The PDK used here is ASAP7 with modified .lib files: the timing, capacitance and power values were changed, while the .lef, .gds and wire RC files are unchanged. All results below are for the modified .lib, and differ from what the original PDK gives.

### src/rtl/pipe4_core.sv
// pipe4_core: parametrised in-order IF/ID/EX/WB integer core with host-loaded memories.
// Build option FORWARD_EN: EX-stage forwarding; when undefined, RAW hazards use interlock stalls.
module pipe4_core #(
  parameter  int DATA_W     = 8,
  parameter  int NREGS      = 8,
  parameter  int IMEM_DEPTH = 8,
  parameter  int DMEM_DEPTH = 16,
  parameter  int INSTR_W    = 16,
  localparam int RA_W       = $clog2(NREGS),
  localparam int PC_W       = $clog2(IMEM_DEPTH),
  localparam int DA_W       = $clog2(DMEM_DEPTH)
) (
  input  logic              clk,
  input  logic              reset_n,
  input  logic              en,
  input  logic              imem_we,
  input  logic [PC_W-1:0]   imem_waddr,
  input  logic [INSTR_W-1:0] imem_wdata,
  input  logic              dmem_we,
  input  logic [DA_W-1:0]   dmem_waddr,
  input  logic [DATA_W-1:0] dmem_wdata,
  input  logic [RA_W-1:0]   dbg_raddr,
  output logic [DATA_W-1:0] dbg_rdata,
  output logic [PC_W-1:0]   pc,
  output logic              retire_valid,
  output logic [RA_W-1:0]   retire_rd,
  output logic [DATA_W-1:0] retire_data,
  output logic [15:0]       stall_cnt
);

  localparam int FW = 2 + 3 * RA_W;
  localparam logic [FW-1:0] NOP_IW = {2'b11, {(FW-2){1'b0}}};

  typedef enum logic [1:0] {
    OP_ADD  = 2'b00,
    OP_SUB  = 2'b01,
    OP_LOAD = 2'b10,
    OP_NOP  = 2'b11
  } op_t;

  // Only the decoded field bits of each instruction word are stored.
  logic [FW-1:0]     imem [IMEM_DEPTH];
  logic [DATA_W-1:0] dmem [DMEM_DEPTH];
  logic [DATA_W-1:0] rf   [NREGS];

  logic [FW-1:0]     if_id;
  op_t               id_op;
  logic [RA_W-1:0]   id_rs, id_rt, id_rd;
  logic [DATA_W-1:0] id_a, id_b;

  op_t               ex_op;
  logic [RA_W-1:0]   ex_rd;
  logic [DATA_W-1:0] ex_a, ex_b, op_a, op_b, ex_res;

  logic              wb_wf;
  logic [RA_W-1:0]   wb_rd;
  logic [DATA_W-1:0] wb_data;
  logic              stall;

  if (INSTR_W > FW) begin : g_pad
    logic unused_low_bits;
    assign unused_low_bits = ^imem_wdata[INSTR_W-FW-1:0];
  end

  always_comb begin
    id_op = op_t'(if_id[FW-1 -: 2]);
    id_rs = if_id[FW-3 -: RA_W];
    id_rt = if_id[FW-3-RA_W -: RA_W];
    id_rd = if_id[RA_W-1:0];
    // Write-through: a register written this edge is read with its new value.
    id_a  = (wb_wf && wb_rd == id_rs) ? wb_data : rf[id_rs];
    id_b  = (wb_wf && wb_rd == id_rt) ? wb_data : rf[id_rt];
  end

`ifdef FORWARD_EN
  logic [RA_W-1:0] ex_rs, ex_rt;
  assign op_a  = (wb_wf && wb_rd == ex_rs) ? wb_data : ex_a;
  assign op_b  = (wb_wf && wb_rd == ex_rt) ? wb_data : ex_b;
  assign stall = 1'b0;
`else
  logic reads_rs, reads_rt;
  assign op_a     = ex_a;
  assign op_b     = ex_b;
  assign reads_rs = (id_op != OP_NOP);
  assign reads_rt = (id_op == OP_ADD) || (id_op == OP_SUB);
  assign stall    = (ex_op != OP_NOP) &&
                    ((reads_rs && id_rs == ex_rd) || (reads_rt && id_rt == ex_rd));
`endif

  always_comb begin
    ex_res = '0;
    case (ex_op)
      OP_ADD:  ex_res = op_a + op_b;
      OP_SUB:  ex_res = op_a - op_b;
      OP_LOAD: ex_res = dmem[op_a[DA_W-1:0]];
      OP_NOP:  ex_res = '0;
    endcase
  end

  always_ff @(posedge clk) begin
    if (imem_we) imem[imem_waddr] <= imem_wdata[INSTR_W-1 -: FW];
    if (dmem_we) dmem[dmem_waddr] <= dmem_wdata;
  end

  always_ff @(posedge clk or negedge reset_n) begin
    if (!reset_n) begin
      pc        <= '0;
      if_id     <= NOP_IW;
      ex_op     <= OP_NOP;
      ex_rd     <= '0;
      ex_a      <= '0;
      ex_b      <= '0;
`ifdef FORWARD_EN
      ex_rs     <= '0;
      ex_rt     <= '0;
`endif
      wb_wf     <= 1'b0;
      wb_rd     <= '0;
      wb_data   <= '0;
      stall_cnt <= '0;
      for (int unsigned i = 0; i < NREGS; i++) rf[i] <= '0;
    end else if (en) begin
      if (stall) begin
        // pc and IF_ID hold; a bubble enters EX.
        ex_op <= OP_NOP;
        if (stall_cnt != '1) stall_cnt <= stall_cnt + 16'd1;
      end else begin
        pc    <= pc + 1'b1;
        if_id <= imem[pc];
        ex_op <= id_op;
        ex_rd <= id_rd;
        ex_a  <= id_a;
        ex_b  <= id_b;
`ifdef FORWARD_EN
        ex_rs <= id_rs;
        ex_rt <= id_rt;
`endif
      end
      wb_wf   <= (ex_op != OP_NOP);
      wb_rd   <= ex_rd;
      wb_data <= ex_res;
      if (wb_wf) rf[wb_rd] <= wb_data;
    end
  end

  assign dbg_rdata    = rf[dbg_raddr];
  assign retire_valid = wb_wf;
  assign retire_rd    = wb_rd;
  assign retire_data  = wb_data;

endmodule

### config.mk
export PLATFORM = asap7
export DESIGN_NAME = pipe4_core
export DESIGN_NICKNAME = d
export VERILOG_FILES = /design/src/rtl/pipe4_core.sv
export SDC_FILE = /design/constraint.sdc
export NUM_CORES = 1
export LEC_CHECK = 0
export BC_NLDM_LIB_FILES = /design/modified/asap7sc7p5t_AO_RVT_FF_nldm_211120.lib /design/modified/asap7sc7p5t_INVBUF_RVT_FF_nldm_220122.lib /design/modified/asap7sc7p5t_OA_RVT_FF_nldm_211120.lib /design/modified/asap7sc7p5t_SIMPLE_RVT_FF_nldm_211120.lib /design/modified/asap7sc7p5t_SEQ_RVT_FF_nldm_220123.lib
export BUFFER_PORTS_ARGS = -buffer_cell BUFx4_ASAP7_75t_R
export CAP_MARGIN = 20
export CORE_ASPECT_RATIO = 0.6
export CORE_MARGIN = 1.5
export CORE_UTILIZATION = 27
export CORNER = BC
export DETAILED_ROUTE_END_ITERATION = 10
export GPL_TIMING_DRIVEN = 0
export PLACE_DENSITY = 0.49
export SKIP_LAST_GASP = 1
export SYNTH_ARGS = -nofsm -noshare
export SYNTH_HDL_FRONTEND = slang
export SYNTH_SLANG_ARGS = --single-unit
### constraint.sdc
# times in ps, capacitances in fF
create_clock -name clk -period 200 [get_ports clk]
set_input_delay 40 -clock clk [delete_from_list [all_inputs] [get_ports clk]]
set_output_delay 40 -clock clk [all_outputs]
set_load 10 [all_outputs]
### asap7_excerpts/config.mk
# From asap7/config.mk (excerpt)
# A value set with ?= is a default, which the design's own settings replace.
export DONT_USE_CELLS          = *x1p*_ASAP7* *xp*_ASAP7*
export DONT_USE_CELLS          += SDF* ICG*
export IO_PLACER_H             ?= M4
export IO_PLACER_V             ?= M5
export MIN_ROUTING_LAYER       ?= M2
export MIN_CLK_ROUTING_LAYER   ?= M4
export MAX_ROUTING_LAYER       ?= M7
### asap7_excerpts/tech.lef
# From asap7/lef/asap7_tech_1x_201209.lef (excerpt)
LAYER M1
  TYPE ROUTING ;
  DIRECTION VERTICAL ;
  PITCH 0.036 ;
  WIDTH 0.018 ;
END M1
LAYER M2
  TYPE ROUTING ;
  DIRECTION HORIZONTAL ;
  WIDTH 0.018 ;
  PITCH 0.045 0.036 ;
END M2
LAYER M3
  TYPE ROUTING ;
  DIRECTION VERTICAL ;
  PITCH 0.036 ;
  WIDTH 0.018 ;
END M3
LAYER M4
  TYPE ROUTING ;
  DIRECTION HORIZONTAL ;
  PITCH 0.048 ;
  WIDTH 0.024 ;
END M4
LAYER M5
  TYPE ROUTING ;
  DIRECTION VERTICAL ;
  PITCH 0.048 ;
  WIDTH 0.024 ;
END M5
LAYER M6
  TYPE ROUTING ;
  DIRECTION HORIZONTAL ;
  PITCH 0.064 ;
  WIDTH 0.032 ;
END M6
LAYER M7
  TYPE ROUTING ;
  DIRECTION VERTICAL ;
  PITCH 0.064 ;
  WIDTH 0.032 ;
  TYPE ROUTING ;
  DIRECTION VERTICAL ;
END M7
# From asap7/lef/asap7sc7p5t_28_R_1x_220121a.lef (excerpt)
SITE asap7sc7p5t
  CLASS CORE ;
  SIZE 0.054 BY 0.270 ;
END asap7sc7p5t
### asap7_excerpts/setRC.tcl
# From asap7/setRC.tcl (excerpt)
# Resistance in kohm and capacitance in fF, per um of wire. Final timing uses extracted values instead.
set_layer_rc -layer M2 -resistance 4.62311E-02 -capacitance 1.84542E-01
set_layer_rc -layer M3 -resistance 3.63251E-02 -capacitance 1.53955E-01
set_layer_rc -layer M4 -resistance 2.03083E-02 -capacitance 1.89434E-01
set_layer_rc -layer M5 -resistance 1.93005E-02 -capacitance 1.71593E-01
set_layer_rc -layer M6 -resistance 1.18619E-02 -capacitance 1.76146E-01
set_layer_rc -layer M7 -resistance 1.25311E-02 -capacitance 1.47030E-01
set_wire_rc -signal -resistance 3.23151E-02 -capacitance 1.73323E-01
set_wire_rc -clock -resistance 5.13971E-02 -capacitance 1.44549E-01
### asap7_excerpts/modified/cells.lib
/* modified .lib: these are not the original PDK's values */
/* An excerpt, not the whole library; the values are the modified ones that the flow read. It holds,
   for a selection of cell families, the type with the most instances after synthesis (run 1). It
   also covers part of the worst setup path after layout (run 1). Delay tables are given for some
   arcs of that path, cut to the rows and columns near its slews and loads. Of an arc's conditions,
   only those that set its delay on the path are kept. Further tables are examples, with their first
   few index points only. All files have the units and conditions of the first. Other cells,
   attributes and tables are omitted. */
/* /design/modified/asap7sc7p5t_AO_RVT_FF_nldm_211120.lib (modified) */
library (asap7sc7p5t_AO_RVT_FF_nldm_211120) {
  delay_model : table_lookup;
  capacitive_load_unit (1,ff);
  leakage_power_unit : "1pW";
  time_unit : "1ps";
  voltage_unit : "1V";
  nom_voltage : 0.77;
  lu_table_template (delay_template_7x7_x1) {
    variable_1 : input_net_transition;
    variable_2 : total_output_net_capacitance;
  }
  power_lut_template (power_template_7x7_x1) {
    variable_1 : input_transition_time;
    variable_2 : total_output_net_capacitance;
  }
  cell (AO21x1_ASAP7_75t_R) {
    area : 0.08748;
    leakage_power () {
      value : 39.3672;
    }
    pin (Y) {
      direction : output;
      function : "(A1 * A2) + (B)";
      timing () {
        related_pin : "A2";
        timing_sense : positive_unate;
        timing_type : combinational;
        cell_rise (delay_template_7x7_x1) {
          index_1 ("5, 10");
          index_2 ("0.72, 1.44");
          values ( \
            "12.2666, 14.5143", \
            "13.6353, 15.8799" \
          );
        }
      }
      internal_power () {
        related_pin : "B";
        when : "(!A1 * !A2)";
        rise_power (power_template_7x7_x1) {
          index_1 ("5, 10");
          index_2 ("0.72, 1.44, 2.88");
          values ( \
            "0.144493, 0.151291, 0.157186", \
            "0.137555, 0.143149, 0.14925" \
          );
        }
      }
    }
    pin (A1) {
      direction : input;
      capacitance : 0.632408;
      rise_capacitance : 0.632408;
      fall_capacitance : 0.623829;
    }
    pin (A2) {
      direction : input;
      capacitance : 0.646856;
      rise_capacitance : 0.646856;
      fall_capacitance : 0.646681;
    }
    pin (B) {
      direction : input;
      capacitance : 0.647152;
      rise_capacitance : 0.639354;
      fall_capacitance : 0.647152;
    }
  }
}
/* /design/modified/asap7sc7p5t_INVBUF_RVT_FF_nldm_220122.lib (modified) */
library (asap7sc7p5t_INVBUF_RVT_FF_nldm_211120) {
  lu_table_template (delay_template_7x7_x1) {
    variable_1 : input_net_transition;
    variable_2 : total_output_net_capacitance;
  }
  cell (BUFx2_ASAP7_75t_R) {
    area : 0.0729;
    leakage_power () {
      value : 42.6195;
    }
    pin (Y) {
      direction : output;
      function : "A";
    }
    pin (A) {
      direction : input;
      capacitance : 0.738614;
      rise_capacitance : 0.738614;
      fall_capacitance : 0.738184;
    }
  }
  cell (BUFx3_ASAP7_75t_R) {
    area : 0.08748;
    pin (Y) {
      direction : output;
      function : "A";
      timing () {
        related_pin : "A";
        timing_sense : positive_unate;
        timing_type : combinational;
        cell_rise (delay_template_7x7_x1) {
          index_1 ("10, 20, 40");
          index_2 ("1.44, 2.88, 5.76");
          values ( \
            "7.87668, 8.86656, 10.5986", \
            "9.4953, 10.497, 12.2366", \
            "11.6382, 12.6771, 14.4363" \
          );
        }
      }
    }
    pin (A) {
      direction : input;
      capacitance : 0.887697;
      rise_capacitance : 0.887508;
      fall_capacitance : 0.887697;
    }
  }
  cell (INVx1_ASAP7_75t_R) {
    area : 0.04374;
    leakage_power () {
      value : 25.1145;
    }
    pin (Y) {
      direction : output;
      function : "!A";
      timing () {
        related_pin : "A";
        timing_sense : negative_unate;
        timing_type : combinational;
        cell_rise (delay_template_7x7_x1) {
          index_1 ("20, 40");
          index_2 ("1.44, 2.88");
          values ( \
            "6.47058, 9.00161", \
            "8.61627, 12.0068" \
          );
        }
      }
    }
    pin (A) {
      direction : input;
      capacitance : 0.827296;
      rise_capacitance : 0.82725;
      fall_capacitance : 0.827296;
    }
  }
}
/* /design/modified/asap7sc7p5t_OA_RVT_FF_nldm_211120.lib (modified) */
library (asap7sc7p5t_OA_RVT_FF_nldm_211120) {
  lu_table_template (delay_template_7x7_x1) {
    variable_1 : input_net_transition;
    variable_2 : total_output_net_capacitance;
  }
  cell (OA21x2_ASAP7_75t_R) {
    area : 0.10206;
    leakage_power () {
      value : 94.7144;
    }
    pin (Y) {
      direction : output;
      function : "(A1 * B) + (A2 * B)";
      timing () {
        related_pin : "B";
        timing_sense : positive_unate;
        timing_type : combinational;
        when : "(A1 * !A2)";
        cell_rise (delay_template_7x7_x1) {
          index_1 ("5, 10, 20, 40");
          index_2 ("1.44, 2.88");
          values ( \
            "15.4096, 17.8329", \
            "16.2818, 18.7036", \
            "17.985, 20.4034", \
            "20.6273, 23.1088" \
          );
        }
      }
    }
    pin (A1) {
      direction : input;
      capacitance : 0.711111;
      rise_capacitance : 0.701638;
      fall_capacitance : 0.711111;
    }
    pin (A2) {
      direction : input;
      capacitance : 0.745763;
      rise_capacitance : 0.745763;
      fall_capacitance : 0.745684;
    }
    pin (B) {
      direction : input;
      capacitance : 0.731769;
      rise_capacitance : 0.731769;
      fall_capacitance : 0.72364;
    }
  }
}
/* /design/modified/asap7sc7p5t_SIMPLE_RVT_FF_nldm_211120.lib (modified) */
library (asap7sc7p5t_SIMPLE_RVT_FF_nldm_250407) {
  lu_table_template (delay_template_7x7) {
    variable_1 : input_net_transition;
    variable_2 : total_output_net_capacitance;
  }
  power_lut_template (power_template_7x7) {
    variable_1 : input_transition_time;
    variable_2 : total_output_net_capacitance;
  }
  cell (AND2x2_ASAP7_75t_R) {
    area : 0.08748;
    cell_leakage_power : 58.4893;
    leakage_power () {
      value : 58.4893;
    }
    pin (Y) {
      direction : output;
      function : "(A * B)";
      timing () {
        related_pin : "A";
        timing_sense : positive_unate;
        timing_type : combinational;
        cell_rise (delay_template_7x7) {
          index_1 ("5, 10");
          index_2 ("1.44, 2.88");
          values ( \
            "8.94248, 10.4737", \
            "9.53936, 11.0691" \
          );
        }
      }
    }
    pin (A) {
      direction : input;
      capacitance : 0.678632;
      rise_capacitance : 0.678632;
      fall_capacitance : 0.665083;
    }
    pin (B) {
      direction : input;
      capacitance : 0.692413;
      rise_capacitance : 0.691367;
      fall_capacitance : 0.692413;
    }
  }
  cell (MAJx2_ASAP7_75t_R) {
    area : 0.13122;
    cell_leakage_power : 82.0775;
    leakage_power () {
      value : 82.0775;
    }
    pin (Y) {
      direction : output;
      function : "(A * B) + (A * C) + (B * C)";
      timing () {
        related_pin : "B";
        timing_sense : positive_unate;
        timing_type : combinational;
        when : "(!A * C)";
        cell_rise (delay_template_7x7) {
          index_1 ("40, 80");
          index_2 ("1.44, 2.88");
          values ( \
            "24.2356, 26.603", \
            "29.384, 31.7827" \
          );
        }
      }
    }
    pin (A) {
      direction : input;
      capacitance : 0.7393;
      rise_capacitance : 0.7393;
      fall_capacitance : 0.738957;
    }
    pin (B) {
      direction : input;
      capacitance : 1.40078;
      rise_capacitance : 1.38841;
      fall_capacitance : 1.40078;
    }
    pin (C) {
      direction : input;
      capacitance : 1.20631;
      rise_capacitance : 1.20345;
      fall_capacitance : 1.20631;
    }
  }
  cell (NAND2x1_ASAP7_75t_R) {
    area : 0.08748;
    cell_leakage_power : 37.2416;
    leakage_power () {
      value : 37.2416;
    }
    pin (Y) {
      direction : output;
      function : "(!A) + (!B)";
      timing () {
        related_pin : "A";
        timing_sense : negative_unate;
        timing_type : combinational;
        cell_rise (delay_template_7x7) {
          index_1 ("5, 10");
          index_2 ("0.72, 1.44, 2.88");
          values ( \
            "5.19581, 6.53732, 9.14503", \
            "6.29397, 7.64349, 10.269" \
          );
        }
      }
      internal_power () {
        related_pin : "B";
        rise_power (power_template_7x7) {
          index_1 ("5, 10, 20");
          index_2 ("0.72, 1.44, 2.88");
          values ( \
            "0.204604, 0.223698, 0.241169", \
            "0.186611, 0.203177, 0.222446", \
            "0.18025, 0.19016, 0.203456" \
          );
        }
      }
    }
    pin (A) {
      direction : input;
      capacitance : 0.992662;
      rise_capacitance : 0.992662;
      fall_capacitance : 0.961685;
    }
    pin (B) {
      direction : input;
      capacitance : 0.994106;
      rise_capacitance : 0.992625;
      fall_capacitance : 0.994106;
    }
  }
  cell (NOR2x1_ASAP7_75t_R) {
    area : 0.08748;
    cell_leakage_power : 43.1205;
    leakage_power () {
      value : 43.1205;
    }
    pin (Y) {
      direction : output;
      function : "(!A * !B)";
      timing () {
        related_pin : "A";
        timing_sense : negative_unate;
        timing_type : combinational;
        cell_rise (delay_template_7x7) {
          index_1 ("5, 10");
          index_2 ("0.72, 1.44");
          values ( \
            "4.1873, 5.35312", \
            "4.93943, 6.14246" \
          );
        }
      }
    }
    pin (A) {
      direction : input;
      capacitance : 1.1657;
      rise_capacitance : 1.12644;
      fall_capacitance : 1.1657;
    }
    pin (B) {
      direction : input;
      capacitance : 1.18148;
      rise_capacitance : 1.18148;
      fall_capacitance : 1.17939;
    }
  }
  cell (OR3x1_ASAP7_75t_R) {
    area : 0.08748;
    cell_leakage_power : 56.7892;
    leakage_power () {
      value : 56.7892;
    }
    pin (Y) {
      direction : output;
      function : "(A) + (B) + (C)";
      timing () {
        related_pin : "A";
        timing_sense : positive_unate;
        timing_type : combinational;
        cell_rise (delay_template_7x7) {
          index_1 ("5, 10");
          index_2 ("0.72, 1.44, 2.88");
          values ( \
            "7.48915, 9.04958, 11.9743", \
            "8.54415, 10.1066, 13.037" \
          );
        }
      }
    }
    pin (A) {
      direction : input;
      capacitance : 0.666769;
      rise_capacitance : 0.666769;
      fall_capacitance : 0.665516;
    }
    pin (B) {
      direction : input;
      capacitance : 0.625451;
      rise_capacitance : 0.613489;
      fall_capacitance : 0.625451;
    }
    pin (C) {
      direction : input;
      capacitance : 0.659193;
      rise_capacitance : 0.645826;
      fall_capacitance : 0.659193;
    }
  }
  cell (TIEHIx1_ASAP7_75t_R) {
    area : 0.04374;
    cell_leakage_power : 0.44972;
    leakage_power () {
      value : 0.44972;
    }
    pin (H) {
      direction : output;
      function : "1";
    }
  }
  cell (XNOR2x2_ASAP7_75t_R) {
    area : 0.16038;
    cell_leakage_power : 75.6389;
    leakage_power () {
      value : 75.6389;
    }
    pin (Y) {
      direction : output;
      function : "(A * B) + (!A * !B)";
      timing () {
        related_pin : "B";
        timing_sense : negative_unate;
        timing_type : combinational;
        when : "!A";
        cell_fall (delay_template_7x7) {
          index_1 ("5, 10, 20");
          index_2 ("1.44, 2.88");
          values ( \
            "13.0168, 14.392", \
            "13.6529, 15.0253", \
            "14.6653, 16.0385" \
          );
        }
      }
    }
    pin (A) {
      direction : input;
      capacitance : 1.08224;
      rise_capacitance : 1.07583;
      fall_capacitance : 1.08224;
    }
    pin (B) {
      direction : input;
      capacitance : 1.01434;
      rise_capacitance : 1.01434;
      fall_capacitance : 0.918217;
    }
  }
}
/* /design/modified/asap7sc7p5t_SEQ_RVT_FF_nldm_220123.lib (modified) */
library (asap7sc7p5t_SEQ_RVT_FF_nldm_220123) {
  lu_table_template (delay_template_7x7) {
    variable_1 : input_net_transition;
    variable_2 : total_output_net_capacitance;
  }
  power_lut_template (passive_power_template_7x1) {
    variable_1 : input_transition_time;
  }
  cell (DFFASRHQNx1_ASAP7_75t_R) {
    area : 0.37908;
    pin (QN) {
      direction : output;
      function : "IQN";
      timing () {
        related_pin : "CLK";
        timing_sense : non_unate;
        timing_type : rising_edge;
        cell_fall (delay_template_7x7) {
          index_1 ("10, 20");
          index_2 ("0.72, 1.44, 2.88");
          values ( \
            "31.2048, 34.4219, 39.6015", \
            "33.5026, 36.7146, 41.9013" \
          );
        }
      }
    }
    pin (CLK) {
      direction : input;
      capacitance : 0.598751;
      rise_capacitance : 0.598751;
      fall_capacitance : 0.59852;
    }
    pin (D) {
      direction : input;
      capacitance : 0.741881;
      rise_capacitance : 0.741881;
      fall_capacitance : 0.738408;
    }
    pin (RESETN) {
      direction : input;
      capacitance : 0.955462;
      rise_capacitance : 0.955462;
      fall_capacitance : 0.952361;
    }
    pin (SETN) {
      direction : input;
      capacitance : 1.38571;
      rise_capacitance : 1.38291;
      fall_capacitance : 1.38571;
    }
    ff (IQN,IQNN) {
      clear : "!SETN";
      clocked_on : "CLK";
      next_state : "!D";
      preset : "!RESETN";
    }
  }
  cell (DFFHQNx1_ASAP7_75t_R) {
    area : 0.2916;
    leakage_power () {
      value : 75.349;
    }
    pin (QN) {
      direction : output;
      function : "IQN";
    }
    pin (CLK) {
      direction : input;
      capacitance : 0.621192;
      rise_capacitance : 0.615764;
      fall_capacitance : 0.621192;
      internal_power () {
        when : "(!D * !QN)";
        fall_power (passive_power_template_7x1) {
          index_1 ("5, 10");
          values ( \
            "0.729938, 0.724046" \
          );
        }
      }
    }
    pin (D) {
      direction : input;
      capacitance : 0.739406;
      rise_capacitance : 0.739406;
      fall_capacitance : 0.736915;
    }
    ff (IQN,IQNN) {
      clocked_on : "CLK";
      next_state : "!D";
    }
  }
}
Results with the modified .lib:
[Yosys cells after proc, flatten, opt, wreduce, memory -nomap -nowiden]
Memories as Yosys holds them, arrays and structs flattened. A register that Yosys moved wholly into a read port is not among the register bits.
Cells that the tools add are included.
Storage, ports and cells
  bits in registers: 116
  RAM bits: 216
  input bits: 39
  output and inout port bits: 39
  logic and storage cells: 78
  memories kept: 2
Operators by class
  $add $sub $neg: 4
  $lt $le $gt $ge: 5
  equal/unequal tests: 11
  muxes and demuxes: 20
  bitwise operators: 5
  reduce and logical (&&, ||, !) cells: 14
Memory list
  dmem: words 16, bits a word 8, rd ports 1, clocked after memory_dff 0, wr ports 1, RTL line 43  | logic [DATA_W-1:0] dmem [DMEM_DEPTH];
  imem: words 8, bits a word 11, rd ports 1, clocked after memory_dff 1, wr ports 1, RTL line 42  | logic [FW-1:0] imem [IMEM_DEPTH];
Operators with widths (count)
  binary-select mux 8 bit (select 3 bit): 3
  two-way mux 8 bit: 9
  bitwise mux 64 bit: 1
  one-hot mux 8 bit (4 select lines): 1
  demux 8 bit (select 3 bit): 1
  adder 16 x 1 -> 16 bit (second input constant): 1
  >= comparator 4 bit (second input constant): 4
  != test 16 bit (second input constant): 1
  NOT 3 -> 4 bit: 4
  equality test 3 bit: 4
  adder 8 bit: 1
  subtractor 8 bit: 1
  logical AND 1 bit: 6
  equality test 2 x 1 -> 1 bit (second input constant): 2
  equality test 2 bit (second input constant): 2
  logical NOT 2 bit: 2
  less-than comparator 4 x 1 -> 1 bit (second input constant): 1
  two-way mux 1 bit: 4
  != test 2 bit (second input constant): 2
  AND reduction 2 bit: 2
  adder 3 x 1 -> 3 bit (second input constant): 1
  AND reduction 3 bit: 1
  logical OR 1 bit: 2
  two-way mux 2 bit: 1
  2 further kinds: 2

[Logic depth before layout (Yosys ltp)]
Gate-level depths: netlist (run 1).
  depth in word-level cells: 7
  mapped depth: 10
  depth with buffers taken out: 9

[Least setup slack after synthesis (run 1)]
Ideal clock, no wire load.
  kind: flip-flop to flip-flop
  start point: reg ex_op[1]
  end point: reg wb_data[4] (netlist: retire_data[4])
  setup time: 12.1 ps
  arrival time: 198.6 ps
  data required time: 187.9 ps
  setup slack: -10.7 ps
  stages on the path, launching flop included: 11
  buffers on the path: 2
  period minus slack after synthesis: 210.7 ps
  cell sequence: DFFASRHQNx1 > BUFx2 > BUFx2 > AO21x1 > XNOR2x2 > FAx1 > MAJx2 > AO21x1 > XOR2x2 > AO221x1 > OA21x2
On the way
  cells in the longest elaborated chain, start to end: 2
  elaborated cells between the ends (all ways): 5
  those cells by class: eq/ne (3); mux (1); reduce/logical (1)
Ends and longest elaborated chain
  from (decl): RTL line 51  | op_t ex_op;
  from (signal assigned): RTL line 130  | ex_op <= id_op;
  equality test 2 bit (tied with other cells): RTL line 92  | case (ex_op)
  one-hot mux 8 bit (4 select lines) (*): RTL line 92
  to (signal assigned): RTL line 141  | wb_data <= ex_res;
  to (decl): RTL line 57  | logic [DATA_W-1:0] wb_data;
Every way passes the cells marked *; elsewhere a longest branch is shown, timed or not.
A chain may end at the register's enable or synchronous reset.

[Worst setup path after layout (run 1)]
  start point: reg ex_op[0]
  end point: reg wb_data[4] (netlist: retire_data[4])
The elaborated chain is that of the path after synthesis.

[The excerpt's cells in the synthesized netlist (run 1)]
Instances and area
  NAND2x1: count 301, area of all instances 26.331 sq um
  AO21x1: count 234, area of all instances 20.470 sq um
  DFFHQNx1: count 216, area of all instances 62.986 sq um
  OA21x2: count 200, area of all instances 20.412 sq um
  INVx1: count 189, area of all instances 8.267 sq um
  BUFx2: count 145, area of all instances 10.570 sq um
  NOR2x1: count 139, area of all instances 12.160 sq um
  DFFASRHQNx1: count 127, area of all instances 48.143 sq um
  OR3x1: count 87, area of all instances 7.611 sq um
  AND2x2: count 64, area of all instances 5.599 sq um
  XNOR2x2: count 29, area of all instances 4.651 sq um
  MAJx2: count 4, area of all instances 0.525 sq um
  BUFx3: count 3, area of all instances 0.262 sq um
  TIEHIx1: count 1, area of all instances 0.044 sq um
  types not in the excerpt (27): count 348, area of all instances 40.460 sq um
  all cells: count 2087, area of all instances 268.491 sq um

[Cell delays on the worst setup path of the routed design (run 1)]
With extracted wires. A load is pins plus wire; the timer also models wire resistance, so a delay can differ from the table's value at that load.
Launch
  kind: flip-flop to flip-flop
  launch clock arrival: 44.1 ps
Arcs
  DFFASRHQNx1: pins CLK->QN, edge in and out rise->fall, input wire delay 0.0 ps, input transition 11.0 ps, load capacitance 2.32 fF, arc delay 37.8 ps
  INVx1: pins A->Y, edge in and out fall->rise, input wire delay 0.2 ps, input transition 20.0 ps, load capacitance 2.50 fF, arc delay 8.3 ps
  BUFx3: pins A->Y, edge in and out rise->rise, input wire delay 0.1 ps, input transition 11.0 ps, load capacitance 4.53 fF, arc delay 9.8 ps
  AO21x1: pins A2->Y, edge in and out rise->rise, input wire delay 0.5 ps, input transition 7.8 ps, load capacitance 1.07 fF, arc delay 14.1 ps
  XNOR2x2: pins B->Y, edge in and out rise->fall, input wire delay 0.1 ps, input transition 9.7 ps, load capacitance 2.45 fF, arc delay 14.5 ps
  FAx1: pins A->CON, edge in and out fall->rise, input wire delay 0.2 ps, input transition 6.1 ps, load capacitance 2.85 fF, arc delay 22.8 ps
  MAJx2: pins B->Y, edge in and out rise->rise, input wire delay 0.3 ps, input transition 42.1 ps, load capacitance 1.74 fF, arc delay 24.9 ps
  AO21x1: pins A1->Y, edge in and out rise->rise, input wire delay 0.2 ps, input transition 9.6 ps, load capacitance 1.04 fF, arc delay 14.0 ps
  XOR2x2: pins A->Y, edge in and out rise->rise, input wire delay 0.1 ps, input transition 9.5 ps, load capacitance 1.16 fF, arc delay 12.8 ps
  AO221x1: pins B2->Y, edge in and out rise->rise, input wire delay 0.2 ps, input transition 4.3 ps, load capacitance 1.25 fF, arc delay 18.3 ps
  OA21x2: pins B->Y, edge in and out rise->rise, input wire delay 0.2 ps, input transition 12.6 ps, load capacitance 0.82 fF, arc delay 15.7 ps
End of the path
  arrival time: 239.1 ps
  data required time: 233.8 ps
  setup slack: -5.3 ps

Results with the modified .lib:
==> results of run 1 <==
[state kept, by name, summed over array words and instances, names as in the netlist, 3 cells and up]
| signal | count |
|---|---|
| dmem | 128 |
| imem | 88 |
| retire_data | 8 |
| ex_b | 8 |
| stall_cnt | 16 |
| pc | 3 |
| if_id | 11 |
| rf | 64 |
| retire_rd | 3 |
| ex_rd | 3 |
| ex_a | 8 |
[metal layers]
layer	GRT usage, %	routed length, um	vias to the layer above
M3	12.2	3070	1483
M5	0.827	135	4
M2	23.1	3940	11961
M1	-	-	7472
M4	2.11	884	124
M7	0	0	-
M6	0	1	0
[cells by family (layout without fill, tap and decap cells)]
| logic type | Yosys count | in the layout |
|---|---|---|
| adders and majority gates | 5 | 5 |
| AOI/OAI and AO/OA | 681 | 681 |
| buffers and inverters | 339 | 517 |
| xor gates and xnor gates | 42 | 42 |
| and+or+nand+nor | 676 | 676 |
| other | 1 | 127 |
| DFF | 343 | 343 |
[stage by stage]
step                total power [uW]  setup WS [ps]
floorplan                      11500          -1.93
global placement               13000          -23.9
detailed placement             13000          -23.8
CTS                            15700          -7.75
global route                   16300          -9.90
finish                         15900          -5.31
[worst max-delay path: stages (launching register included)]
cell         delay [ps]
DFFASRHQNx1          38
INVx1                 8
BUFx3                10
AO21x1               14
XNOR2x2              15
FAx1                 23
MAJx2                25
AO21x1               14
XOR2x2               13
AO221x1              18
OA21x2               16
[final timing paths]
kind	start	to	slack, ps	depth (start not counted)
setup / recovery	ex_op[0]	retire_data[4]	-5	10
hold / removal	imem_wdata[11]	imem[3][6]	4	2
setup reg to reg	ex_op[0]	retire_data[4]	-5	10
hold reg to reg	if_id[2]	if_id[2]	33	1
max in group asynchronous	reset_n	if_id[10]	15	3
min in group asynchronous	reset_n	rf[5]	5	2
[report_power, final]
part / total [uW] / internal, uW / switching [uW] / leakage [uW]
combinational: 8980 / 4500 / 4480 / 0.0786
clock: 2270 / 1130 / 1150 / 0.00369
sequential: 4650 / 3860 / 783 / 0.0236
total: 15900 / 9490 / 6410 / 0.106
[final cells by class]
cell class | count | area [sq um]
fill | 4573 | 685
multi-input combinational | 1404 | 138
sequential | 343 | 111
timing repair buffer | 147 | 14.5
buffer | 148 | 11.4
inverter | 190 | 8.37
clock buffer | 25 | 6.62
tap | 226 | 6.59
tie | 127 | 5.55
clock inverter | 7 | 1.20
[layout by cell type (no fill, tap or decap), types with 12 or more instances in the layout]
cell	Yosys	final
XNOR2x2	29	29
DFFASRHQNx1	127	127
TIEHIx1	1	127
OA21x2	200	200
INVx1	189	186
XOR2x2	12	12
AND2x2	64	64
BUFx16f	0	15
NOR2x1	139	139
AO21x1	234	234
AND3x1	23	23
AND4x1	20	20
OAI21x1	24	24
AOI21x1	16	16
BUFx2	145	135
OA211x2	188	188
OR2x2	21	21
BUFx3	3	83
OR3x1	87	87
BUFx4	0	63
DFFHQNx1	216	216
NAND2x1	301	301
[repair_timing]
action	in CTS	in global routing
hold buffers	3	1
setup buffers	57	14
hold endpoints to repair	8	2
resized for setup	25	14
pin swaps	6	14
cloned	0	0
setup endpoints to repair	33	15
==> out/metrics.csv, run 1 <==
stage,metric,value,unit
run_status,outcome,finished with violations,
run_status,violations,setup timing,
synth,async_reset_ff_share,37.0,%
final_layout,fin_cells,2617,
cts,cts_htree_levels,1,
synth,synth.top_cell.area_share,23.5,%
detailed_routing,routed-via-count,21044,
timing,fin_setup_tns,-19.1,ps
synth,largest_family_of_logic_cells_by_synthesized_area,compound AO/OA/AOI/OAI gates,
final_layout,final_cell_area,303,sq um
synth,syn-mean-instance-area,0.129,sq um
power,power_leakage,0.106,uW
detailed_routing,via_per_inst,8.04,
timing,period_needed,205,ps
cts,clock-root-buffer,BUFx8,
synth,synth.top_cells.by_area,"DFFHQNx1 23%, DFFASRHQNx1 18%, NAND2x1 9.8%",
placement,dp_cells,2511,
detailed_routing,drt_first_pass_iters,5,
placement,placement.io_buffers,71,
die,core,988,sq um
die,floorplan.initialDensity,27.2,%
synth,yosys.area_share.xor_xnor,2.51,%
synth,synth.distinct_cells,41,
final_layout,nets,2419,
power,pwr_density_cell,52400,nW/um^2
synth,post_synth_inst_count,2087,
detailed_routing,drc_errors,0,
synth,yosys.cell_count.top_type,NAND2x1,
die,die_width,43.7,um
cts,numClockSinks,343,
global_route,grt_util_all_layers,7.73,%
synth,synth_fa_ha_area_share,0.272,%
placement,placed_cell_area,288,sq um
critical_path,critPathKind,reg -> reg,
synth,yosys.area_share.simple,22.3,%
critical_path,worst-endpoint-required,234,ps
hold_path,holdCritPathClass,in -> reg,
placement,routabilityCongestion,0.602,
die,core.rowCount,90,
final_layout,flow.area_growth_from_synthesis,13.0,%
critical_path,crit_path_start_kind,register,
cts,clkLatencyLatePin,52,ps
critical_path,worstPathMaxFanout,5,
die,floorplan.die.height,27.4,um
detailed_routing,detail_route.wirelength,8030,um
die,dieArea,1200,sq um
final_layout,drive_gt1_share,35.8,%
timing,whs,4.27,ps
timing,timing.slew.headroom,6.83,%
die,io_pins,78,
synth,ys.warnings.count,1,
global_route,global_route.overflow_total,0,
synth,synth_compound_area_share,26.3,%
cts,tritoncts,built,
final_layout,utilization,30.7,%
detailed_routing,drt-initial-drc-count,485,
timing,worst_clock_skew,9.59,ps
synth,post_synth_instance_area,268,sq um
synth,yosys_register_bits,343,
timing,final_hold_viol_count,0,
timing,grt_setup_unrepaired,true,
synth,sequential_area_share_after_synthesis,41.4,%
critical_path,cp.arrival,239,ps
global_route,number_of_global_route_vias_before_repair,17592,
run,cap_viol_max_count,0,
timing,max_slew_vio_count,0,
timing,fin_crit_sh,103,%
final_layout,antenna_cells_inserted,0,
timing,achievable-frequency,4870,MHz
placement,dpl.hpwl,5950,um
timing,report.final.setup_viol,6,
timing,worst_slew_pin_slew,298,ps
synth,post-synth-top-area-cell,DFFHQNx1,
power,vdd_drop_max,0.0142,V
timing,worst_slack,-5.31,ps
global_route,maximum_number_of_pins_on_one_net_before_global_route_repair,71,
detailed_routing,ant_nets,0,
cts,cts_buffer_depth,3,
critical_path,cp-end-kind,register,
global_route,grt_pass1_wl,11400,um
synth,yosys-top-cells-count,"301 x NAND2x1, 234 x AO21x1, 216 x DFFHQNx1",
cts,clkTransAtPathRegs,23,ps
detailed_routing,route.detailed.wl_per_inst,3.07,um
cts,cts_inserted_buffers,18,
synth,ys.flop_type,DFFHQNx1,
Note: power is estimated with default switching activity, not from simulation.
==> run 2, diff against run 1 <==
--- a/config.mk
+++ b/config.mk
@@ -13,8 +13,8 @@
 export CORE_UTILIZATION = 27
 export CORNER = BC
 export DETAILED_ROUTE_END_ITERATION = 10
-export GPL_TIMING_DRIVEN = 0
 export PLACE_DENSITY = 0.49
+export REMOVE_ABC_BUFFERS = 1
 export SKIP_LAST_GASP = 1
 export SYNTH_ARGS = -nofsm -noshare
 export SYNTH_HDL_FRONTEND = slang
Results with the modified .lib:
==> run 2 against run 1 <==
The flow still finishes with violations (setup timing). Power fell by 1.6%. Critical path depth fell by 5. First-iteration DRC count fell by 25%. Via count down 6.0%. Clock power about the same. Critical path type is now reg -> out.
==> out/metrics.csv, run 2 (synthesis gave the netlist of run 1 again) <==
stage,metric,value,unit,change
run_status,outcome,finished with violations,,unchanged
hold_path,holdCritPathClass,in -> reg,,unchanged
placement,pre_cts_slack,-1.37,ps,was -23.8 ps
die,die_width,43.7,um,unchanged
critical_path,cp.arrival,168,ps,was 239 ps
die,core.rowCount,90,,unchanged
die,floorplan.initialDensity,27.2,%,unchanged
detailed_routing,detail_route.wirelength,6970,um,was 8030 um
run,cap_viol_max_count,0,,unchanged
final_layout,antenna_cells_inserted,0,,unchanged
detailed_routing,drc_errors,0,,unchanged
final_layout,nets,2347,,was 2419
timing,grt_setup_unrepaired,true,,unchanged
cts,cts_htree_levels,1,,unchanged
critical_path,crit_path_start_kind,register,,unchanged
timing,worst_slack,-7.61,ps,was -5.31 ps
detailed_routing,routed-via-count,19776,,was 21.0k
placement,dp_cells,2468,,was 2511
power,power.clock.fraction,14.5,%,was 14.3%
die,core,988,sq um,unchanged
timing,final_hold_viol_count,0,,unchanged
global_route,maximum_number_of_pins_on_one_net_before_global_route_repair,50,,was 71
timing,fin_crit_sh,104,%,was 103%
timing,worst_clock_skew,8.40,ps,was 9.59 ps
timing,fin_setup_tns,-7.61,ps,was -19.1 ps
cts,cts_buffer_depth,3,,unchanged
final_layout,fin_cells,2545,,was 2617
critical_path,cp-end-kind,primary output,,was register
global_route,global_route.overflow_total,0,,unchanged
die,dieArea,1200,sq um,unchanged
placement,dpl.hpwl,4860,um,was 5950 um
power,power_leakage,0.105,uW,was 0.106 uW
critical_path,worst-endpoint-required,160,ps,was 234 ps
run_status,violations,setup timing,,unchanged
global_route,grt_util_all_layers,6.70,%,was 7.73%
die,floorplan.die.height,27.4,um,unchanged
final_layout,max_reg_flops,128,,unchanged
critical_path,worstPathMaxFanout,2,,was 5
power,total_power,15600,uW,was 15900 uW
final_layout,drive_gt1_share,33.9,%,was 35.8%
critical_path,critPathKind,reg -> out,,was reg -> reg
cts,clkTransAtPathRegs,21,ps,was 23 ps
detailed_routing,route.detailed.wl_per_inst,2.74,um,was 3.07 um
power,power.share.combinational,56.2,%,was 56.5%
cts,clock-root-buffer,BUFx8,,unchanged
final_layout,reg_top3,"dmem x128, imem x88, rf x64",,unchanged
power,vdd_drop_max,0.0116,V,was 0.0142 V
power,switchingPower,6130,uW,was 6410 uW
final_layout,final_cell_area,300,sq um,was 303 sq um
final_layout,flow.area_growth_from_synthesis,11.7,%,was 13.0%
cts,cts_inserted_buffers,18,,unchanged
power,power.switching_fraction,39.2,%,was 40.3%
power,cell_internal_pwr,9520,uW,was 9490 uW
cts,tritoncts,built,,unchanged
detailed_routing,via_per_inst,7.77,,was 8.04
timing,timing.slew.headroom,69.8,%,was 6.83%
final_layout,largest_register,dmem,,unchanged
global_route,grt_pass1_wl,10200,um,was 11400 um
timing,max_slew_vio_count,0,,unchanged
power,sequentialPowerShare,29.3,%,was 29.2%
detailed_routing,drt-initial-drc-count,365,,was 485
timing,worst_slew_pin_slew,96.7,ps,was 298 ps
power,pwr_density_cell,52200,nW/um^2,was 52400 nW/um^2
detailed_routing,ant_nets,0,,unchanged
global_route,number_of_global_route_vias_before_repair,17122,,was 17.6k
die,io_pins,78,,unchanged
placement,placed_cell_area,287,sq um,was 288 sq um
timing,report.final.setup_viol,1,,was 6
detailed_routing,drt_first_pass_iters,4,,was 5
cts,numClockSinks,343,,unchanged
timing,achievable-frequency,4820,MHz,was 4870 MHz
final_layout,final_common_cell,NAND2x1,,unchanged
placement,routabilityCongestion,0.588,,was 0.602
final_layout,mostFrequentLayoutCells,"300 x NAND2x1, 234 x AO21x1, 216 x DFFHQNx1",,"was 301 x NAND2x1, 234 x AO21x1, 216 x DFFHQNx1"
timing,period_needed,208,ps,was 205 ps
cts,clkLatencyLatePin,47,ps,was 52 ps
placement,placement.io_buffers,72,,was 71
==> run 2: cell count changes in the layout (fill, tap and decap cells not counted), sizes merged <==
cell / change
BUF: -70
INV: -2
==> run 2: worst paths after layout <==
| kind | startpoint | end | slack (ps) | cells after the start |
|---|---|---|---|---|
| min in group asynchronous | reset_n | rf[63] | 13 | 3 |
| max in group asynchronous | reset_n | ex_b[7] | 132 | 4 |
| hold reg to reg | if_id[1] | if_id[1] | 32 | 1 |
| hold / removal | imem_wdata[11] | imem[3][6] | 11 | 2 |
| setup / recovery | rf[59] | dbg_rdata[3] | -8 | 5 |
| setup reg to reg | ex_b[0] | retire_data[5] | 2 | 9 |
==> run 2: final cells by class <==
| type | count | area [sq um] |
|---|---|---|
| multi-input cells | 1404 | 138 |
| clock inverters | 5 | 0.962 |
| flip-flops and latches | 343 | 111 |
| repair buffers | 223 | 22.4 |
| fillers | 4421 | 688 |
| inverters | 190 | 8.34 |
| tie cells | 127 | 5.55 |
| well taps | 226 | 6.59 |
| clock buffers | 27 | 6.88 |
==> run 2: timing repair <==
action	in CTS	in global routing
setup endpoints to repair	9	12
cloned	0	2
endpoints found under the hold margin	18	0
hold buffers	3	0
pin swaps	6	2
gates resized for setup	7	16
setup buffers	27	13
==> run 2: through the flow <==
step                hold slack [ps]  util, %
global route                   7.56     30.4
floorplan                      18.9        -
finish                         10.7     30.4
global placement               32.6     29.1
detailed placement             32.6     29.1
CTS                            6.09     30.2
==> run 2: metal layers <==
metal / up-vias / GRT usage, % / share of wire, % / wire [um]
M4: 129 / 2.15 / 9.5 / 661
M1: 7329 / - / - / -
M3: 1050 / 11.5 / 41 / 2880
M6: 0 / 0.117 / 0.20 / 14
M2: 11262 / 18.4 / 47 / 3280
M7: - / 0 / 0 / 0
M5: 6 / 0.849 / 1.9 / 130
==> run 2: critical path, stage by stage, from the launching register on <==
cell	delay [ps]
DFFASRHQNx1	43
NAND2x1	5
OA211x2	23
AO21x1	16
OA21x2	20
BUFx6f	10
==> run 2: power groups by stage <==
| stage | clock network (uW) | logic, uW | registers, uW |
|---|---|---|---|
| after floorplan | 0 | 5980 | 5160 |
| after global placement | 0 | 8250 | 4730 |
| after detailed placement | 0 | 8280 | 4730 |
| after CTS | 2300 | 8590 | 4600 |
| after global routing | 2370 | 9120 | 4630 |
| final | 2270 | 8790 | 4580 |
==> run 3, diff against run 2 <==
--- a/config.mk
+++ b/config.mk
@@ -5,6 +5,7 @@
 export SDC_FILE = /design/constraint.sdc
 export NUM_CORES = 1
 export LEC_CHECK = 0
+export ABC_AREA = 1
 export BC_NLDM_LIB_FILES = /design/modified/asap7sc7p5t_AO_RVT_FF_nldm_211120.lib /design/modified/asap7sc7p5t_INVBUF_RVT_FF_nldm_220122.lib /design/modified/asap7sc7p5t_OA_RVT_FF_nldm_211120.lib /design/modified/asap7sc7p5t_SIMPLE_RVT_FF_nldm_211120.lib /design/modified/asap7sc7p5t_SEQ_RVT_FF_nldm_220123.lib
 export BUFFER_PORTS_ARGS = -buffer_cell BUFx4_ASAP7_75t_R
 export CAP_MARGIN = 20
Results with the modified .lib:
==> run 3 against run 2 <==
The flow now finishes without violations. Sequential power increased by 3%. Maximum frequency is 4.4% higher. Combinational power decreased by 11%. Setup slack better by 8.7 ps. Cell area shrank 4.4%. Die area fell by 1.6%. Global-route usage decreased by 0.34 points. Non-clock buffer count is 81 lower. Clock power down 4%. First-iteration DRC count is 3.0% higher. Largest cell class unchanged.
==> out/metrics.csv, run 3 <==
stage,metric,value,unit,change
run_status,outcome,"finished, final reports clean",,was finished with violations
detailed_routing,route.detailed.wl_per_inst,2.68,um,was 2.74 um
cts,cts_buffer_depth,3,,unchanged
detailed_routing,detail_route.wirelength,6450,um,was 6970 um
power,switchingPower,6080,uW,was 6130 uW
final_layout,flow.area_growth_from_synthesis,8.76,%,was 11.7%
timing,report.final.setup_viol,0,,was 1
power,power_leakage,0.0883,uW,was 0.105 uW
timing,fin_setup_tns,0,ps,was -7.61 ps
timing,timing.slew.headroom,71.1,%,was 69.8%
global_route,global_route.overflow_total,0,,unchanged
cts,cts_inserted_buffers,17,,was 18
die,dieArea,1180,sq um,was 1200 sq um
timing,final_hold_viol_count,0,,unchanged
synth,yosys.cell_count.top_type,AO21x1,,was NAND2x1
final_layout,mostFrequentLayoutCells,"556 x AO21x1, 269 x NOR2x1, 216 x DFFHQNx1",,"was 300 x NAND2x1, 234 x AO21x1, 216 x DFFHQNx1"
cts,numClockSinks,343,,unchanged
die,core,968,sq um,was 988 sq um
detailed_routing,drc_errors,0,,unchanged
synth,syn-mean-instance-area,0.130,sq um,was 0.129 sq um
final_layout,seq_area,111,sq um,unchanged
timing,grt_setup_unrepaired,true,,unchanged
detailed_routing,m3WireLength,2740,um,was 2880 um
detailed_routing,ant_nets,0,,unchanged
final_layout,reg_top3,"dmem x128, imem x88, rf x64",,unchanged
synth,yosys_register_bits,343,,unchanged
synth,yosys.area_share.xor_xnor,2.69,%,was 2.51%
critical_path,cp.arrival,159,ps,was 168 ps
hold_path,startpoint_of_the_worst_hold_path,imem_wdata[6],,was imem_wdata[11]
final_layout,drive_gt1_share,18.6,%,was 33.9%
critical_path,worstPathMaxFanout,4,,was 2
final_layout,max_reg_flops,128,,unchanged
synth,yosys.area_share.simple,20.2,%,was 22.3%
global_route,number_of_global_route_vias_before_repair,16072,,was 17.1k
hold_path,min_delay_worst_endpoint,imem[3][1],,was imem[3][6]
critical_path,crit_path_start_kind,register,,unchanged
timing,period_needed,199,ps,was 208 ps
synth,ys.warnings.count,1,,unchanged
cts,cts.repair.resized,0,,was 7
power,vdd_drop_max,0.0123,V,was 0.0116 V
run,cap_viol_max_count,0,,unchanged
detailed_routing,drt_first_pass_iters,4,,unchanged
power,power.share.combinational,53.2,%,was 56.2%
placement,routabilityCongestion,0.545,,was 0.588
synth,synth.top_cells.by_area,"DFFHQNx1 24%, AO21x1 18%, DFFASRHQNx1 18%",,"was DFFHQNx1 23%, DFFASRHQNx1 18%, NAND2x1 9.8%"
final_layout,final_common_cell,AO21x1,,was NAND2x1
critical_path,r2r_start,if_id[4],,was ex_b[0]
synth,post_synth_instance_area,264,sq um,was 268 sq um
synth,synth.distinct_cells,38,,was 41
global_route,grt_util_all_layers,6.36,%,was 6.70%
die,io_pins,78,,unchanged
synth,post_synth_inst_count,2024,,was 2087
placement,placement.io_buffers,72,,unchanged
hold_path,hold-path-cell-count,2,,unchanged
final_layout,largest_register,dmem,,unchanged
power,power.clock.fraction,14.9,%,was 14.5%
synth,ys.flop_type,DFFHQNx1,,unchanged
synth,synth_compound_area_share,28.9,%,was 26.3%
synth,synth_fa_ha_area_share,0.127,%,was 0.272%
detailed_routing,m4_routed_length,482,um,was 661 um
timing,max_slew_vio_count,0,,unchanged
cts,clkLatencyLatePin,48,ps,was 47 ps
critical_path,rr_endpoint,ex_b[2],,was retire_data[5]
detailed_routing,via_per_inst,7.69,,was 7.77
synth,yosys-top-cells-count,"556 x AO21x1, 269 x NOR2x1, 216 x DFFHQNx1",,"was 301 x NAND2x1, 234 x AO21x1, 216 x DFFHQNx1"
final_layout,fill_cells,4240,,was 4421
timing,worst_clock_skew,8.54,ps,was 8.40 ps
placement,dpl.hpwl,4280,um,was 4860 um
power,power.switching_fraction,41.3,%,was 39.2%
hold_path,holdCritPathClass,in -> reg,,unchanged
power,cell_internal_pwr,8640,uW,was 9520 uW
synth,sequential_area_share_after_synthesis,42.1,%,was 41.4%
cts,clkTransAtPathRegs,24,ps,was 21 ps
critical_path,critPathKind,reg -> out,,unchanged
global_route,maximum_number_of_pins_on_one_net_before_global_route_repair,54,,was 50
synth,synth.top_cell.area_share,23.9,%,was 23.5%
critical_path,worst-endpoint-required,160,ps,about the same
die,floorplan.initialDensity,27.2,%,about the same
cts,cts_htree_levels,1,,unchanged
critical_path,worst_r2r_path_cells,7,,was 9
timing,fin_crit_sh,99.4,%,was 104%
timing,worst_slew_pin_slew,92.6,ps,was 96.7 ps
detailed_routing,route.layer.m2.wl,3080,um,was 3280 um
final_layout,multi_input_area,137,sq um,was 138 sq um
die,floorplan.die.height,27.2,um,was 27.4 um
timing,whs,10.1,ps,was 10.7 ps
detailed_routing,routed-via-count,18510,,was 19.8k
final_layout,antenna_cells_inserted,0,,unchanged
synth,post-synth-top-area-cell,DFFHQNx1,,unchanged
power,pwr_density_cell,51300,nW/um^2,was 52200 nW/um^2
synth,async_reset_ff_share,37.0,%,unchanged
critical_path,reg2reg_setup_slack,11,ps,was 2 ps
detailed_routing,drt-initial-drc-count,376,,was 365
timing,achievable-frequency,5030,MHz,was 4820 MHz
synth,largest_family_of_logic_cells_by_synthesized_area,compound AO/OA/AOI/OAI gates,,unchanged
die,core.rowCount,89,,was 90
power,sequentialPowerShare,32.0,%,was 29.3%
final_layout,nets,2213,,was 2347
global_route,grt_pass1_wl,9520,um,was 10200 um
cts,clock-root-buffer,BUFx8,,unchanged
cts,tritoncts,built,,unchanged
critical_path,cp-end-kind,primary output,,unchanged
die,die_width,43.3,um,was 43.7 um
-- run 3: cell count changes in the layout (fill, tap and decap cells not counted), sizes merged, moves of 71 or more --
| cell | delta |
|---|---|
| AO21 | +328 |
| BUF | -83 |
| NAND2 | -122 |
| NOR2 | +134 |
| OA21 | -71 |
| OA211 | -187 |
| OR3 | -87 |
-- run 3: cells by family after synthesis --
group / Yosys count
simple gates: 579
buf+inv: 258
flops: 343
fa+ha+maj: 2
other cells: 1
xor+xnor: 44
compound gates: 797
-- run 3: worst max-delay path, stage by stage (launching register included) --
cell and delay (ps):
DFFASRHQNx1 45, AO21x1 20, AO21x1 16, AND3x1 10, NOR2x1 5, BUFx4 14
-- run 3: what timing repair did --
| item | CTS | global route |
|---|---|---|
| setup buffers | 0 | 6 |
| hold buffers | 2 | 0 |
| endpoints found under the hold margin | 11 | 0 |
| setup endpoints to repair | 0 | 2 |
-- run 3: power by group through the flow --
| stage | registers (uW) | logic (uW) | clock network [uW] |
|---|---|---|---|
| CTS | 4720 | 7800 | 2230 |
| floorplan | 4920 | 6140 | 0 |
| detailed placement | 4770 | 7770 | 0 |
| global placement | 4760 | 7730 | 0 |
| finish | 4710 | 7820 | 2190 |
| global route | 4760 | 8160 | 2290 |
-- run 3: stage by stage --
step	cell area (sq um)	worst slack [ps]	utilization [%]	power [uW]	instances
after floorplan	259	-153	-	11100	2012
after global placement	279	14.0	28.8	12500	2369
after detailed placement	279	15.1	28.8	12500	2369
after CTS	286	0.859	29.6	14700	2400
after global routing	287	-5.42	29.6	15200	2406
final	287	1.12	29.6	14700	2406
-- run 3: how the worst max path moves through the flow --
stage | from | endpoint | slack (ps) | cells past startpoint
floorplan | ex_a[0] | retire_data[6] | -153 | 11
global placement | en | stall_cnt[1] | 14 | 5
detailed placement | en | stall_cnt[1] | 15 | 5
CTS | rf[6] | dbg_rdata[6] | 0.9 | 5
global route | rf[3] | dbg_rdata[3] | -5 | 5
finish | rf[3] | dbg_rdata[3] | 1 | 5
-- run 3: routing by layer --
| layer | track usage (%) | part of all wire, % |
|---|---|---|
| M2 | 17.5 | 48 |
| M3 | 11.3 | 43 |
| M4 | 1.40 | 7.5 |
| M5 | 0.981 | 2.3 |
| M6 | 0 | 0 |
| M7 | 0 | 0 |
-- run 3: layout make-up --
class / count / share of cell area, %
multi-input cells: 1422 / 47.8
flip-flops and latches: 343 / 38.7
repair buffers: 142 / 4.95
clock buffers: 25 / 2.31
well taps: 223 / 2.27
tie cells: 127 / 1.94
inverters: 120 / 1.85
clock inverters: 4 / 0.193
